`config.mk`:
```
export PLATFORM = asap7
export DESIGN_NAME = apb_master_requester
export DESIGN_NICKNAME = d
export VERILOG_FILES = /design/src/rtl/apb_master_requester.sv
export SDC_FILE = /design/constraint.sdc
export NUM_CORES = 1
export LEC_CHECK = 0
export BUFFER_PORTS_ARGS = -buffer_cell BUFx2_ASAP7_75t_R
export CAP_MARGIN = 20
export CORE_ASPECT_RATIO = 0.6
export CORE_MARGIN = 0.5
export CORE_UTILIZATION = 45
export CORNER = BC
export CTS_CLUSTER_SIZE = 25
export DETAILED_ROUTE_END_ITERATION = 10
export PLACE_DENSITY_LB_ADDON = 0.12
export SLEW_MARGIN = 30
export SYNTH_ARGS = -nofsm -noshare
export SYNTH_HDL_FRONTEND = slang
export SYNTH_SLANG_ARGS = --single-unit
```
`constraint.sdc`:
```
# times in ps, capacitances in fF
create_clock -name pclk -period 240 [get_ports pclk]
set_input_delay 36 -clock pclk [delete_from_list [all_inputs] [get_ports pclk]]
set_output_delay 36 -clock pclk [all_outputs]
set_load 1 [all_outputs]
```
`src/rtl/apb_master_requester.sv`:
```
// APB4 requester: accepts one command over valid/ready, runs the SETUP/ACCESS
// handshake with wait states and an optional wait-state timeout, and returns
// read data and error status over a response valid/ready interface.
module apb_master_requester #(
   parameter int ADDR_WIDTH     = 32,
   parameter int DATA_WIDTH     = 32,
   parameter int NO_OF_SLAVES   = 1,
   parameter int TIMEOUT_CYCLES = 16
) (
   input  logic                      pclk,
   input  logic                      preset_n,
   // command channel
   input  logic                      cmd_valid,
   output logic                      cmd_ready,
   input  logic [ADDR_WIDTH-1:0]     cmd_addr,
   input  logic                      cmd_write,
   input  logic [DATA_WIDTH-1:0]     cmd_wdata,
   input  logic [DATA_WIDTH/8-1:0]   cmd_strb,
   input  logic [2:0]                cmd_prot,
   input  logic [3:0]                cmd_slave_sel,
   // response channel
   output logic                      rsp_valid,
   input  logic                      rsp_ready,
   output logic [DATA_WIDTH-1:0]     rsp_rdata,
   output logic                      rsp_slverr,
   output logic                      rsp_timeout,
   // APB master port
   output logic [ADDR_WIDTH-1:0]     paddr,
   output logic [NO_OF_SLAVES-1:0]   psel,
   output logic                      penable,
   output logic                      pwrite,
   output logic [DATA_WIDTH-1:0]     pwdata,
   output logic [DATA_WIDTH/8-1:0]   pstrb,
   output logic [2:0]                pprot,
   input  logic                      pready,
   input  logic [DATA_WIDTH-1:0]     prdata,
   input  logic                      pslverr
);

   localparam int STRB_WIDTH = DATA_WIDTH / 8;
   // A zero timeout disables the counter; keep it one bit wide so it still elaborates.
   localparam int CNT_W = (TIMEOUT_CYCLES > 0) ? $clog2(TIMEOUT_CYCLES + 1) : 1;
   localparam logic [CNT_W-1:0] CNT_LAST = CNT_W'((TIMEOUT_CYCLES > 0) ? TIMEOUT_CYCLES - 1 : 0);
   localparam logic [CNT_W-1:0] CNT_MAX  = {CNT_W{1'b1}};
   localparam logic [4:0]       NSLV     = 5'(NO_OF_SLAVES);

   localparam logic [1:0] ST_IDLE   = 2'd0;
   localparam logic [1:0] ST_SETUP  = 2'd1;
   localparam logic [1:0] ST_ACCESS = 2'd2;
   localparam logic [1:0] ST_RESP   = 2'd3;

   logic [1:0]            state_q,       state_d;
   logic                  ready_q;
   logic [ADDR_WIDTH-1:0] paddr_q,       paddr_d;
   logic                  pwrite_q,      pwrite_d;
   logic [DATA_WIDTH-1:0] pwdata_q,      pwdata_d;
   logic [STRB_WIDTH-1:0] pstrb_q,       pstrb_d;
   logic [2:0]            pprot_q,       pprot_d;
   logic [3:0]            sel_q,         sel_d;
   logic [CNT_W-1:0]      wait_cnt_q,    wait_cnt_d;
   logic [DATA_WIDTH-1:0] rsp_rdata_q,   rsp_rdata_d;
   logic                  rsp_slverr_q,  rsp_slverr_d;
   logic                  rsp_timeout_q, rsp_timeout_d;
   logic                  bus_active;

   // Next-state and datapath decisions for the transfer sequence.
   always_comb begin
      state_d       = state_q;
      paddr_d       = paddr_q;
      pwrite_d      = pwrite_q;
      pwdata_d      = pwdata_q;
      pstrb_d       = pstrb_q;
      pprot_d       = pprot_q;
      sel_d         = sel_q;
      wait_cnt_d    = wait_cnt_q;
      rsp_rdata_d   = rsp_rdata_q;
      rsp_slverr_d  = rsp_slverr_q;
      rsp_timeout_d = rsp_timeout_q;
      case (state_q)
         ST_IDLE: begin
            if (cmd_valid && ready_q) begin
               if ({1'b0, cmd_slave_sel} < NSLV) begin
                  state_d    = ST_SETUP;
                  paddr_d    = cmd_addr;
                  pwrite_d   = cmd_write;
                  pwdata_d   = cmd_wdata;
                  pstrb_d    = cmd_write ? cmd_strb : '0;
                  pprot_d    = cmd_prot;
                  sel_d      = cmd_slave_sel;
                  wait_cnt_d = '0;
               end else begin
                  // Unknown slave: answer with an error without touching the bus.
                  state_d       = ST_RESP;
                  rsp_rdata_d   = '0;
                  rsp_slverr_d  = 1'b1;
                  rsp_timeout_d = 1'b0;
               end
            end
         end
         ST_SETUP: begin
            state_d = ST_ACCESS;
         end
         ST_ACCESS: begin
            if (pready) begin
               // A ready slave wins even in the cycle the timeout would fire.
               state_d       = ST_RESP;
               rsp_rdata_d   = pwrite_q ? '0 : prdata;
               rsp_slverr_d  = pslverr;
               rsp_timeout_d = 1'b0;
            end else begin
               if (wait_cnt_q != CNT_MAX) begin
                  wait_cnt_d = wait_cnt_q + 1'b1;
               end
               if ((TIMEOUT_CYCLES > 0) && (wait_cnt_q == CNT_LAST)) begin
                  state_d       = ST_RESP;
                  rsp_rdata_d   = '0;
                  rsp_slverr_d  = 1'b1;
                  rsp_timeout_d = 1'b1;
               end
            end
         end
         ST_RESP: begin
            if (rsp_ready) begin
               state_d = ST_IDLE;
            end
         end
         default: begin
            state_d = ST_IDLE;
         end
      endcase
   end

   // State and held bus/response registers; reset clears every visible output.
   always_ff @(posedge pclk or negedge preset_n) begin
      if (!preset_n) begin
         state_q       <= ST_IDLE;
         ready_q       <= 1'b0;
         paddr_q       <= '0;
         pwrite_q      <= 1'b0;
         pwdata_q      <= '0;
         pstrb_q       <= '0;
         pprot_q       <= '0;
         sel_q         <= '0;
         wait_cnt_q    <= '0;
         rsp_rdata_q   <= '0;
         rsp_slverr_q  <= 1'b0;
         rsp_timeout_q <= 1'b0;
      end else begin
         state_q       <= state_d;
         ready_q       <= 1'b1;   // holds cmd_ready low until the first edge after reset
         paddr_q       <= paddr_d;
         pwrite_q      <= pwrite_d;
         pwdata_q      <= pwdata_d;
         pstrb_q       <= pstrb_d;
         pprot_q       <= pprot_d;
         sel_q         <= sel_d;
         wait_cnt_q    <= wait_cnt_d;
         rsp_rdata_q   <= rsp_rdata_d;
         rsp_slverr_q  <= rsp_slverr_d;
         rsp_timeout_q <= rsp_timeout_d;
      end
   end

   assign bus_active = (state_q == ST_SETUP) || (state_q == ST_ACCESS);

   // One select line per slave, decoded from the registered index.
   generate
      for (genvar gi = 0; gi < NO_OF_SLAVES; gi++) begin : g_psel
         assign psel[gi] = bus_active && (sel_q == 4'(gi));
      end
   endgenerate

   assign cmd_ready   = ready_q && (state_q == ST_IDLE);
   assign rsp_valid   = (state_q == ST_RESP);
   assign rsp_rdata   = rsp_rdata_q;
   assign rsp_slverr  = rsp_slverr_q;
   assign rsp_timeout = rsp_timeout_q;
   assign penable     = (state_q == ST_ACCESS);
   assign paddr       = paddr_q;
   assign pwrite      = pwrite_q;
   assign pwdata      = pwdata_q;
   assign pstrb       = pstrb_q;
   assign pprot       = pprot_q;

endmodule
```
==> results.sh, run 1 <==
export IMPL_r2r_start="state_q[1]"
export IMPL_setup_slack_ps=7.700
export IMPL_synth_ff_latch_count=118
export IMPL_tns_ps=0
export IMPL_synth_yosys_seq_area_share_pct=59.75
export IMPL_syn2layout_area_growth_pct=57.29
export IMPL_p_int_mw=1.997
export IMPL_synth_cell_types=32
export IMPL_final_layout_size_suffix_gt1_share_pct=55.92
export IMPL_slew_viol_final=0
export IMPL_grt_use_m3_pct=21.39
export IMPL_outcome="finished, violations left"
export IMPL_n_antenna_cell=0
export IMPL_worstMarginPinSlew_ps=121.1
export IMPL_power_mw=2.897
export IMPL_die_h_um=10.99
export IMPL_combPwrFrac_pct=37.1
export IMPL_pre_cts_ws_ps=31.40
export IMPL_totalWireLength_um=1860
export IMPL_skew_ps=6.235
export IMPL_layoutNonFillerInstCount=1127
export IMPL_avgSynthCellArea_um2=0.1537
export IMPL_grt_max_degree=38
export IMPL_setup_violations=0
export IMPL_layout_nets=1156
export IMPL_io_buffers=223
export IMPL_critPathLaunchType="register"
export IMPL_cts_tree="done"
export IMPL_finalCritPeriodShare_pct=96.79
export IMPL_sw_frac_of_total_pct=31.05
export IMPL_grt_overflow=0
export IMPL_viasPerCell=5.936
export IMPL_drcViolationCount=0
export IMPL_hold_viol=1
export IMPL_hold_path_class="input port to async pin"
export IMPL_post_drt_wl_per_cell_um=1.650
export IMPL_clock_sinks=118
export IMPL_grt_pass1_vias=6461
export IMPL_coreArea_um2=161.1
export IMPL_violations="negative hold slack"
export IMPL_async_flop_share_pct=100.0
export IMPL_synth_comb_area_leader="compound AO/OA/AOI/OAI gates"
export IMPL_synth_cells=487
export IMPL_syn_cell_area_um2=74.87
export IMPL_arrival_ps=196
export IMPL_cellLeakagePower_nw=60.22
export IMPL_cp_max_fo=5
export IMPL_p_seq_share_pct=33.3
export IMPL_gr_usage_m2_pct=28.49
export IMPL_critPathRequiredTime_ps=204
export IMPL_grt_pass1_wl_um=2891
export IMPL_drt_iter0_drc=144
export IMPL_yosysWarningCount=1
export IMPL_grtUsageTotal_pct=11.64
export IMPL_yosys_area_share_simple_pct=12.33
export IMPL_cap_violations=0
export IMPL_clkTransAtPathRegs_ps=12
export IMPL_finalWeightedCongestion=0.5668
export IMPL_worst_hold_slack_ps=-0.5620
export IMPL_reg2reg_slack_ps=21
export IMPL_row_count=36
export IMPL_rsz0062_at_grt="no"
export IMPL_num_vias=6690
export IMPL_drtPass1Iterations=4
export IMPL_cts_max_level=4
export IMPL_synthXorXnorAreaFrac_pct=0.2142
export IMPL_dpl_cell_count=889
export IMPL_synth_compound_area_share_pct=17.70
export IMPL_peakVddDrop_uv=11990
export IMPL_grtUsagem4_pct=3.833
export IMPL_fmax_mhz=4305
export IMPL_rr_endpoint="pwdata[9]"
export IMPL_cts_root_buffer="BUFx4"
export IMPL_yosys_area_share_adder_pct=0
export IMPL_reg2regPathDepth=6
export IMPL_dieArea_um2=194.0
export IMPL_initial_core_util_pct=46.46
export IMPL_crit_type="register to output port"
export IMPL_finalCriticalPeriod_ps=232.3
export IMPL_worstSetupEndpointType="output port"
export IMPL_ant_nets=0
export IMPL_cts_buffers=17
export IMPL_chipWidth_um=17.65
export IMPL_p_clk_share_pct=29.6
export IMPL_dp_hpwl_um=1226
export IMPL_clk_latency_ps=63
export IMPL_synthFlopType="DFFASRHQNx1"
export IMPL_top_usage_layer="M2"
export IMPL_slew_headroom_pct=62.16
export IMPL_power_switching_mw=0.8994
export IMPL_power_density_nw_per_um2=24600
export IMPL_num_fill_cells=767
export IMPL_ios=224
export IMPL_clockBufferDepth=2
## state kept, by name, indices dropped and copies added (netlist names)
register and count:
pwrite 1, pstrb 4, rsp_rdata 32, ready_q 1, sel_q 4, state_q 2
pwdata 32, rsp_timeout 1, pprot 3, wait_cnt_q 5, rsp_slverr 1, paddr 32
## how the worst max path moves through the flow
stage / slack, ps / from / cells past startpoint / end
final: 8 / state_q[0] / 4 / psel
after global routing: 0.3 / state_q[0] / 4 / psel
after CTS: 6 / state_q[0] / 4 / psel
after detailed placement: 31 / state_q[1] / 5 / paddr[3]
after global placement: 35 / state_q[1] / 5 / pwdata[8]
after floorplan: 48 / wait_cnt_q[0] / 5 / rsp_rdata[23]
## through the flow
stage          instance area (um2)  util, %
2_1_floorplan                80.03        -
3_3_place_gp                 97.51    60.51
3_5_place_dp                 97.51    60.51
4_1_cts                      116.3    72.20
5_1_grt                      117.8    73.08
6_report                     117.8    73.08
## per-layer routing
metal / share of wire (%) / up-vias / wire, um
M1: - / 2516 / -
M2: 36 / 3476 / 667
M3: 46 / 563 / 851
M4: 13 / 135 / 249
M5: 4.8 / 0 / 90
M6: 0 / 0 / 0
M7: 0 / - / 0
## cell usage after synthesis, types with 2 or more instances
cell type    number  area share (%)
NAND2x1           2            0.23
BUFx6f            7             1.4
AO22x1            4            0.70
OR4x2             2            0.31
AND2x2           69             8.1
AND5x1            2            0.31
BUFx3             5            0.58
AOI21x1           3            0.47
AO221x1           2            0.39
DFFASRHQNx1     118              60
AO21x1           77             9.0
OR2x2             3            0.35
OR4x1             2            0.27
INVx1           117             6.8
BUFx2            12             1.2
AND3x1            5            0.58
NOR2x1            9             1.1
OA21x2            7            0.95
AO22x2           28             5.5
## worst max-delay path: stages, from the launching register on
cell and delay (ps):
DFFASRHQNx1 43, BUFx3 20, XOR2x2 25, AND5x1 31
BUFx3 14
## logic make-up (layout without fill, tap and decap cells)
| kind of cell | Yosys count | count (layout) |
|---|---|---|
| DFF | 118 | 118 |
| other | 1 | 119 |
| and+or+nand+nor | 101 | 101 |
| buffers and inverters | 141 | 591 |
| xor gates and xnor gates | 1 | 1 |
| AOI/OAI and AO/OA | 125 | 125 |
## area by class of cell
type	instances	area, um2	area share [%]
multi-input combinational	227	22.67	19.25
inverter	117	5.118	4.346
clock buffer	23	4.389	3.727
clock inverter	9	0.7873	0.6686
sequential	118	44.73	37.98
tie	119	5.205	4.420
tap	72	2.100	1.783
timing repair buffer	442	32.76	27.82
## cell usage in the layout, fill, tap and decap left out, types with 2 or more instances in the layout
| cell | count |
|---|---|
| AO221x1 | 2 |
| BUFx3 | 12 |
| BUFx10 | 16 |
| AO21x1 | 77 |
| INVx5 | 2 |
| INVx1 | 117 |
| OR4x2 | 3 |
| AND3x1 | 4 |
| OR2x2 | 3 |
| OA21x2 | 7 |
| DFFASRHQNx1 | 118 |
| AOI21x1 | 3 |
| BUFx12 | 3 |
| INVx4 | 5 |
| BUFx2 | 427 |
| TIEHIx1 | 119 |
| INVx3 | 2 |
| NAND2x1 | 2 |
| AO22x1 | 4 |
| AND2x2 | 69 |
| AND5x1 | 2 |
| AO22x2 | 28 |
| NOR2x1 | 9 |
| BUFx6f | 5 |
## power groups by stage
stage | combinational (mW) | clock, mW | sequential (mW)
6_report | 1.08 | 0.857 | 0.965
5_1_grt | 1.12 | 0.890 | 0.973
4_1_cts | 1.05 | 0.863 | 0.964
3_5_place_dp | 0.965 | 0 | 0.986
3_3_place_gp | 0.956 | 0 | 0.984
2_1_floorplan | 0.676 | 0 | 0.962
## what timing repair did
action,CTS,global route
hold buffers,185,18
setup endpoints to repair,1,1
resized for setup,0,1
setup buffers,2,1
endpoints found under the hold margin,132,18
Note: power is estimated with default switching activity, not from simulation.
==> run 2, diff against run 1 <==
- ABC_AREA: default -> 1
==> results.sh, run 2 <==
export IMPL_dp_hpwl_um=1405
export IMPL_slew_headroom_pct=69.64
export IMPL_pre_cts_ws_ps=27.72
export IMPL_ios=224
export IMPL_viasPerCell=6.193
export IMPL_synthFlopType="DFFASRHQNx1"
export IMPL_synth_ff_latch_count=118
export IMPL_grtUsageTotal_pct=11.55
export IMPL_finalWeightedCongestion=0.5664
export IMPL_layoutNonFillerInstCount=1142
export IMPL_worstMarginPinSlew_ps=97.15
export IMPL_worstSetupEndpointType="output port"
export IMPL_yosysWarningCount=1
export IMPL_clock_sinks=118
export IMPL_power_density_nw_per_um2=22550
export IMPL_dpl_cell_count=991
export IMPL_fmax_mhz=4331
export IMPL_drt_iter0_drc=145
export IMPL_final_common_cell="BUFx2"
export IMPL_ant_nets=0
export IMPL_skew_ps=3.303
export IMPL_synth_cell_types=26
export IMPL_synth_comb_area_leader="simple AND/OR/NAND/NOR gates"
export IMPL_arrival_ps=195
export IMPL_grt_pass1_vias=6760
export IMPL_drcViolationCount=0
export IMPL_r2r_start="state_q[1]"
export IMPL_outcome="complete, no violations"
export IMPL_coreArea_um2=179.5
export IMPL_grt_overflow=0
export IMPL_grt_pass1_wl_um=3181
export IMPL_clockBufferDepth=2
export IMPL_layout_nets=1167
export IMPL_totalWireLength_um=1971
export IMPL_cellLeakagePower_nw=59.25
export IMPL_avgSynthCellArea_um2=0.1395
export IMPL_num_vias=7072
export IMPL_tns_ps=0
export IMPL_finalCriticalPeriod_ps=230.9
export IMPL_worst_hold_slack_ps=3.799
export IMPL_syn_cell_area_um2=83.16
export IMPL_wl_m4_um=276
export IMPL_num_fill_cells=963
export IMPL_syn2layout_area_growth_pct=42.73
export IMPL_cts_max_level=4
export IMPL_synth_compound_area_share_pct=15.16
export IMPL_synth_yosys_seq_area_share_pct=53.79
export IMPL_dieArea_um2=213.9
export IMPL_synth_area_leaders="DFFASRHQNx1, INVx1, AND3x1, OAI21x1, AO21x1"
export IMPL_die_h_um=11.53
export IMPL_hold_viol=0
export IMPL_post_drt_wl_per_cell_um=1.726
export IMPL_io_buffers=223
export IMPL_power_mw=2.677
export IMPL_setup_violations=0
export IMPL_critPathRequiredTime_ps=204
export IMPL_async_flop_share_pct=100.0
export IMPL_slew_viol_final=0
export IMPL_n_antenna_cell=0
export IMPL_crit_type="register to output port"
export IMPL_row_count=38
export IMPL_synthXorXnorAreaFrac_pct=0.1928
export IMPL_crit_start="state_q[1]"
export IMPL_cts_root_buffer="BUFx4"
export IMPL_yosys_area_share_simple_pct=18.13
export IMPL_setup_slack_ps=9.114
export IMPL_top_layer_used="M5"
export IMPL_clkTransAtPathRegs_ps=11
export IMPL_peakVddDrop_uv=8937
export IMPL_grt_max_degree=49
export IMPL_drtPass1Iterations=3
export IMPL_chipWidth_um=18.55
export IMPL_yosys_area_top_type_share_pct=53.79
export IMPL_synth_cells=596
export IMPL_drt_m2_wl_um=725
export IMPL_yosysMostFrequentCell="INVx1"
export IMPL_finalCritPeriodShare_pct=96.20
export IMPL_hold_path_class="input port to async pin"
export IMPL_most_common_layout_cells="BUFx2, INVx1, TIEHIx1"
export IMPL_final_layout_size_suffix_gt1_share_pct=39.40
export IMPL_synth_common_cells="INVx1, DFFASRHQNx1, AND3x1"
export IMPL_cts_buffers=17
export IMPL_clk_latency_ps=61
export IMPL_yosys_area_share_adder_pct=0
export IMPL_synth_top_cell_by_area="DFFASRHQNx1"
export IMPL_cp_max_fo=6
export IMPL_wl_m3_um=883
export IMPL_initial_core_util_pct=46.33
export IMPL_cap_violations=0
export IMPL_rsz0062_at_grt="no"
export IMPL_critPathLaunchType="register"
export IMPL_cts_tree="done"
-- run 2: changes by cell type after synthesis, moves of 5 or more --
cell | before | now
OR4x1 | 2 | 32
AO21x1 | 77 | 50
AOI21x1 | 3 | 8
NAND2x1 | 2 | 17
AND3x1 | 5 | 71
OAI21x1 | 1 | 41
INVx1 | 117 | 158
OA21x2 | 7 | 1
AO22x2 | 28 | 0
NOR2x1 | 9 | 18
AO21x2 | 0 | 18
BUFx2 | 12 | 22
AND2x2 | 69 | 2
NAND3x1 | 0 | 7
-- run 2: kinds of logic (layout without fill, tap and decap cells) --
group                     Yosys count  after routing
AOI/OAI and AO/OA                 122            122
other                               1            119
xor gates and xnor gates            1              1
DFF                               118            118
buffers and inverters             198            550
and+or+nand+nor                   156            156
-- run 2: layout make-up --
cell class,count,area [um2],share of cell area [%]
clock buffer,20,3.951,3.329
clock inverter,12,1.094,0.9213
inverter,162,7.159,6.031
multi-input combinational,279,27.85,23.46
sequential,118,44.73,37.69
tap,76,2.216,1.867
tie,119,5.205,4.385
timing repair buffer,356,26.49,22.32
-- run 2: worst max-delay path, stage by stage, from the launching register on --
cell,delay [ps]
DFFASRHQNx1,63
NOR2x1,20
INVx1,17
AND3x1,20
BUFx2,14
-- run 2: worst paths after layout --
check | end | slack [ps] | cells after the start
hold / removal | wait_cnt_q[4] | 4 | 3
setup / recovery | psel | 9 | 4
min in group pclk | rsp_slverr | 4 | 3
hold reg to reg | rsp_rdata[3] | 38 | 1
setup reg to reg | pstrb[0] | 21 | 7
max in group asynchronous | pwdata[26] | 178 | 4
-- run 2: where the power goes --
part,internal [mW],leakage (nW),switching [mW]
Clock,0.490,4.57,0.346
Combinational,0.418,42.3,0.541
Sequential,0.782,12.4,0.101
-- run 2: metal layers --
layer  GRT usage [%]  vias to the layer above
M6                 0                        0
M7                 0                        -
M2             28.63                     3684
M1                 -                     2668
M3             20.97                      583
M5             3.543                        0
M4             4.365                      137
-- run 2: repair_timing --
action,4_1_cts,5_1_grt
setup buffers,3,0
hold endpoints to repair,127,0
resized for setup,0,0
setup endpoints to repair,1,0
hold buffers,116,0
-- run 2: metrics by stage --
step                area [um2]  utilization (%)
finish                   118.7            66.12
global route             118.7            66.12
CTS                      118.7            66.12
detailed placement       104.9            58.46
global placement         104.9            58.46
floorplan                88.33                -
==> run 3, diff against run 2 <==
- PLACE_DENSITY: default -> 0.72
- PLACE_DENSITY_LB_ADDON: 0.12 -> default
==> results.sh, run 3 (synthesized netlist as in run 2, its figures left out) <==
export IMPL_setup_violations=0
export IMPL_clockBufferDepth=2
export IMPL_ant_nets=0
export IMPL_num_vias=7119
export IMPL_clk_latency_ps=64
export IMPL_cap_violations=0
export IMPL_fmax_mhz=4277
export IMPL_clock_sinks=118
export IMPL_final_layout_size_suffix_gt1_share_pct=39.06
export IMPL_slowest_delay_ps=63
export IMPL_dpl_cell_count=992
export IMPL_coreArea_um2=179.5
export IMPL_drcViolationCount=0
export IMPL_most_common_layout_cells="BUFx2, INVx1, TIEHIx1"
export IMPL_die_h_um=11.53
export IMPL_cp_max_fo=6
export IMPL_worst_hold_slack_ps=0.5216
export IMPL_io_buffers=223
export IMPL_viasPerCell=6.267
export IMPL_outcome="complete, no violations"
export IMPL_cts_max_level=4
export IMPL_layout_nets=1161
export IMPL_path_cells="NOR2x1 -> INVx1 -> AND3x1 -> BUFx2"
export IMPL_critPathLaunchType="register"
export IMPL_dp_hpwl_um=1396
export IMPL_final_util_pct=65.93
export IMPL_rsz0062_at_grt="no"
export IMPL_dieArea_um2=213.9
export IMPL_finalCriticalPeriod_ps=233.8
export IMPL_slew_headroom_pct=44.05
export IMPL_cts_tree="done"
export IMPL_totalWireLength_um=1968
export IMPL_n_antenna_cell=0
export IMPL_layoutNonFillerInstCount=1136
export IMPL_chipWidth_um=18.55
export IMPL_grtUsageTotal_pct=11.39
export IMPL_slew_viol_final=0
export IMPL_grt_max_degree=68
export IMPL_rr_endpoint="pstrb[3]"
export IMPL_drt_iter0_drc=175
export IMPL_tns_ps=0
export IMPL_worstMarginPinSlew_ps=179.0
export IMPL_worstSetupEndpointType="output port"
export IMPL_ios=224
export IMPL_crit_path_top_delay_cell="DFFASRHQNx1"
export IMPL_crit_start="state_q[1]"
export IMPL_grt_pass1_vias=6642
export IMPL_crit_type="register to output port"
export IMPL_critPathRequiredTime_ps=204
export IMPL_finalWeightedCongestion=0.5681
export IMPL_hold_path_class="input port to async pin"
export IMPL_hold_viol=0
export IMPL_initial_core_util_pct=46.33
export IMPL_post_drt_wl_per_cell_um=1.732
export IMPL_final_common_cell="BUFx2"
export IMPL_skew_ps=7.063
export IMPL_r2r_start="state_q[1]"
export IMPL_reg2regPathDepth=6
export IMPL_finalCritPeriodShare_pct=97.43
export IMPL_peakVddDrop_uv=7369
export IMPL_power_mw=2.682
export IMPL_cp_endpoint="psel"
export IMPL_drtPass1Iterations=4
export IMPL_grt_overflow=0
export IMPL_arrival_ps=198
export IMPL_cts_root_buffer="BUFx4"
export IMPL_syn2layout_area_growth_pct=42.30
export IMPL_reg2reg_slack_ps=13
export IMPL_grt_pass1_wl_um=3137
export IMPL_cellLeakagePower_nw=59.00
export IMPL_power_density_nw_per_um2=22660
export IMPL_cts_buffers=17
export IMPL_row_count=38
export IMPL_clkTransAtPathRegs_ps=13
==> run 3: worst min path at each step <==
stage                      start            to  slack (ps)  depth (start not counted)
floorplan               preset_n      paddr[0]          19                          0
global placement    rsp_rdata[4]  rsp_rdata[4]          38                          1
detailed placement  rsp_rdata[4]  rsp_rdata[4]          38                          1
CTS                       pready    rsp_slverr           3                          3
global route              pready    rsp_slverr           2                          3
finish                  preset_n    pwdata[17]         0.5                          3
==> run 3: layout make-up <==
class                      count  area, um2
tie                          119      5.205
timing repair buffer         350      26.04
fill                         947      61.16
tap                           76      2.216
inverter                     162      7.173
clock inverter                 9     0.8019
clock buffer                  23      4.330
sequential                   118      44.73
multi-input combinational    279      27.85
==> run 3: repair_timing <==
item                                    CTS  global route
setup buffers                             1             0
endpoints found under the setup margin    1             5
endpoints found under the hold margin   124             0
resized for setup                         0             1
hold buffers                            111             0
==> run 3: worst max-delay path, delay by kind of cell (launching register included) <==
kind / cells / cell delay (ps)
simple gates: 2 / 39
flops: 1 / 63
buf+inv: 2 / 30
==> run 3: metal layers <==
metal	global-route usage, %	part of all wire (%)	wire length, um	vias to the layer above
M1	-	-	-	2656
M2	30.37	39	759	3671
M3	18.80	41	810	643
M4	4.973	17	326	147
M5	2.881	3.6	71	2
M6	0	0	0	0
M7	0	0	0	-
==> run 3: stage by stage <==
step                      area, um2  setup slack (ps)
after floorplan               88.33             66.01
after global placement        105.0             18.61
after detailed placement      105.0             10.54
after CTS                     118.3             6.053
after global routing          118.3             1.202
final                         118.3             6.166
==> run 3: report_power, final <==
part / internal (mW) / leakage [nW] / total, mW / switching [mW]
registers: 0.782 / 12.4 / 0.878 / 0.0959
logic: 0.411 / 42.0 / 0.952 / 0.541
clock network: 0.520 / 4.66 / 0.852 / 0.332
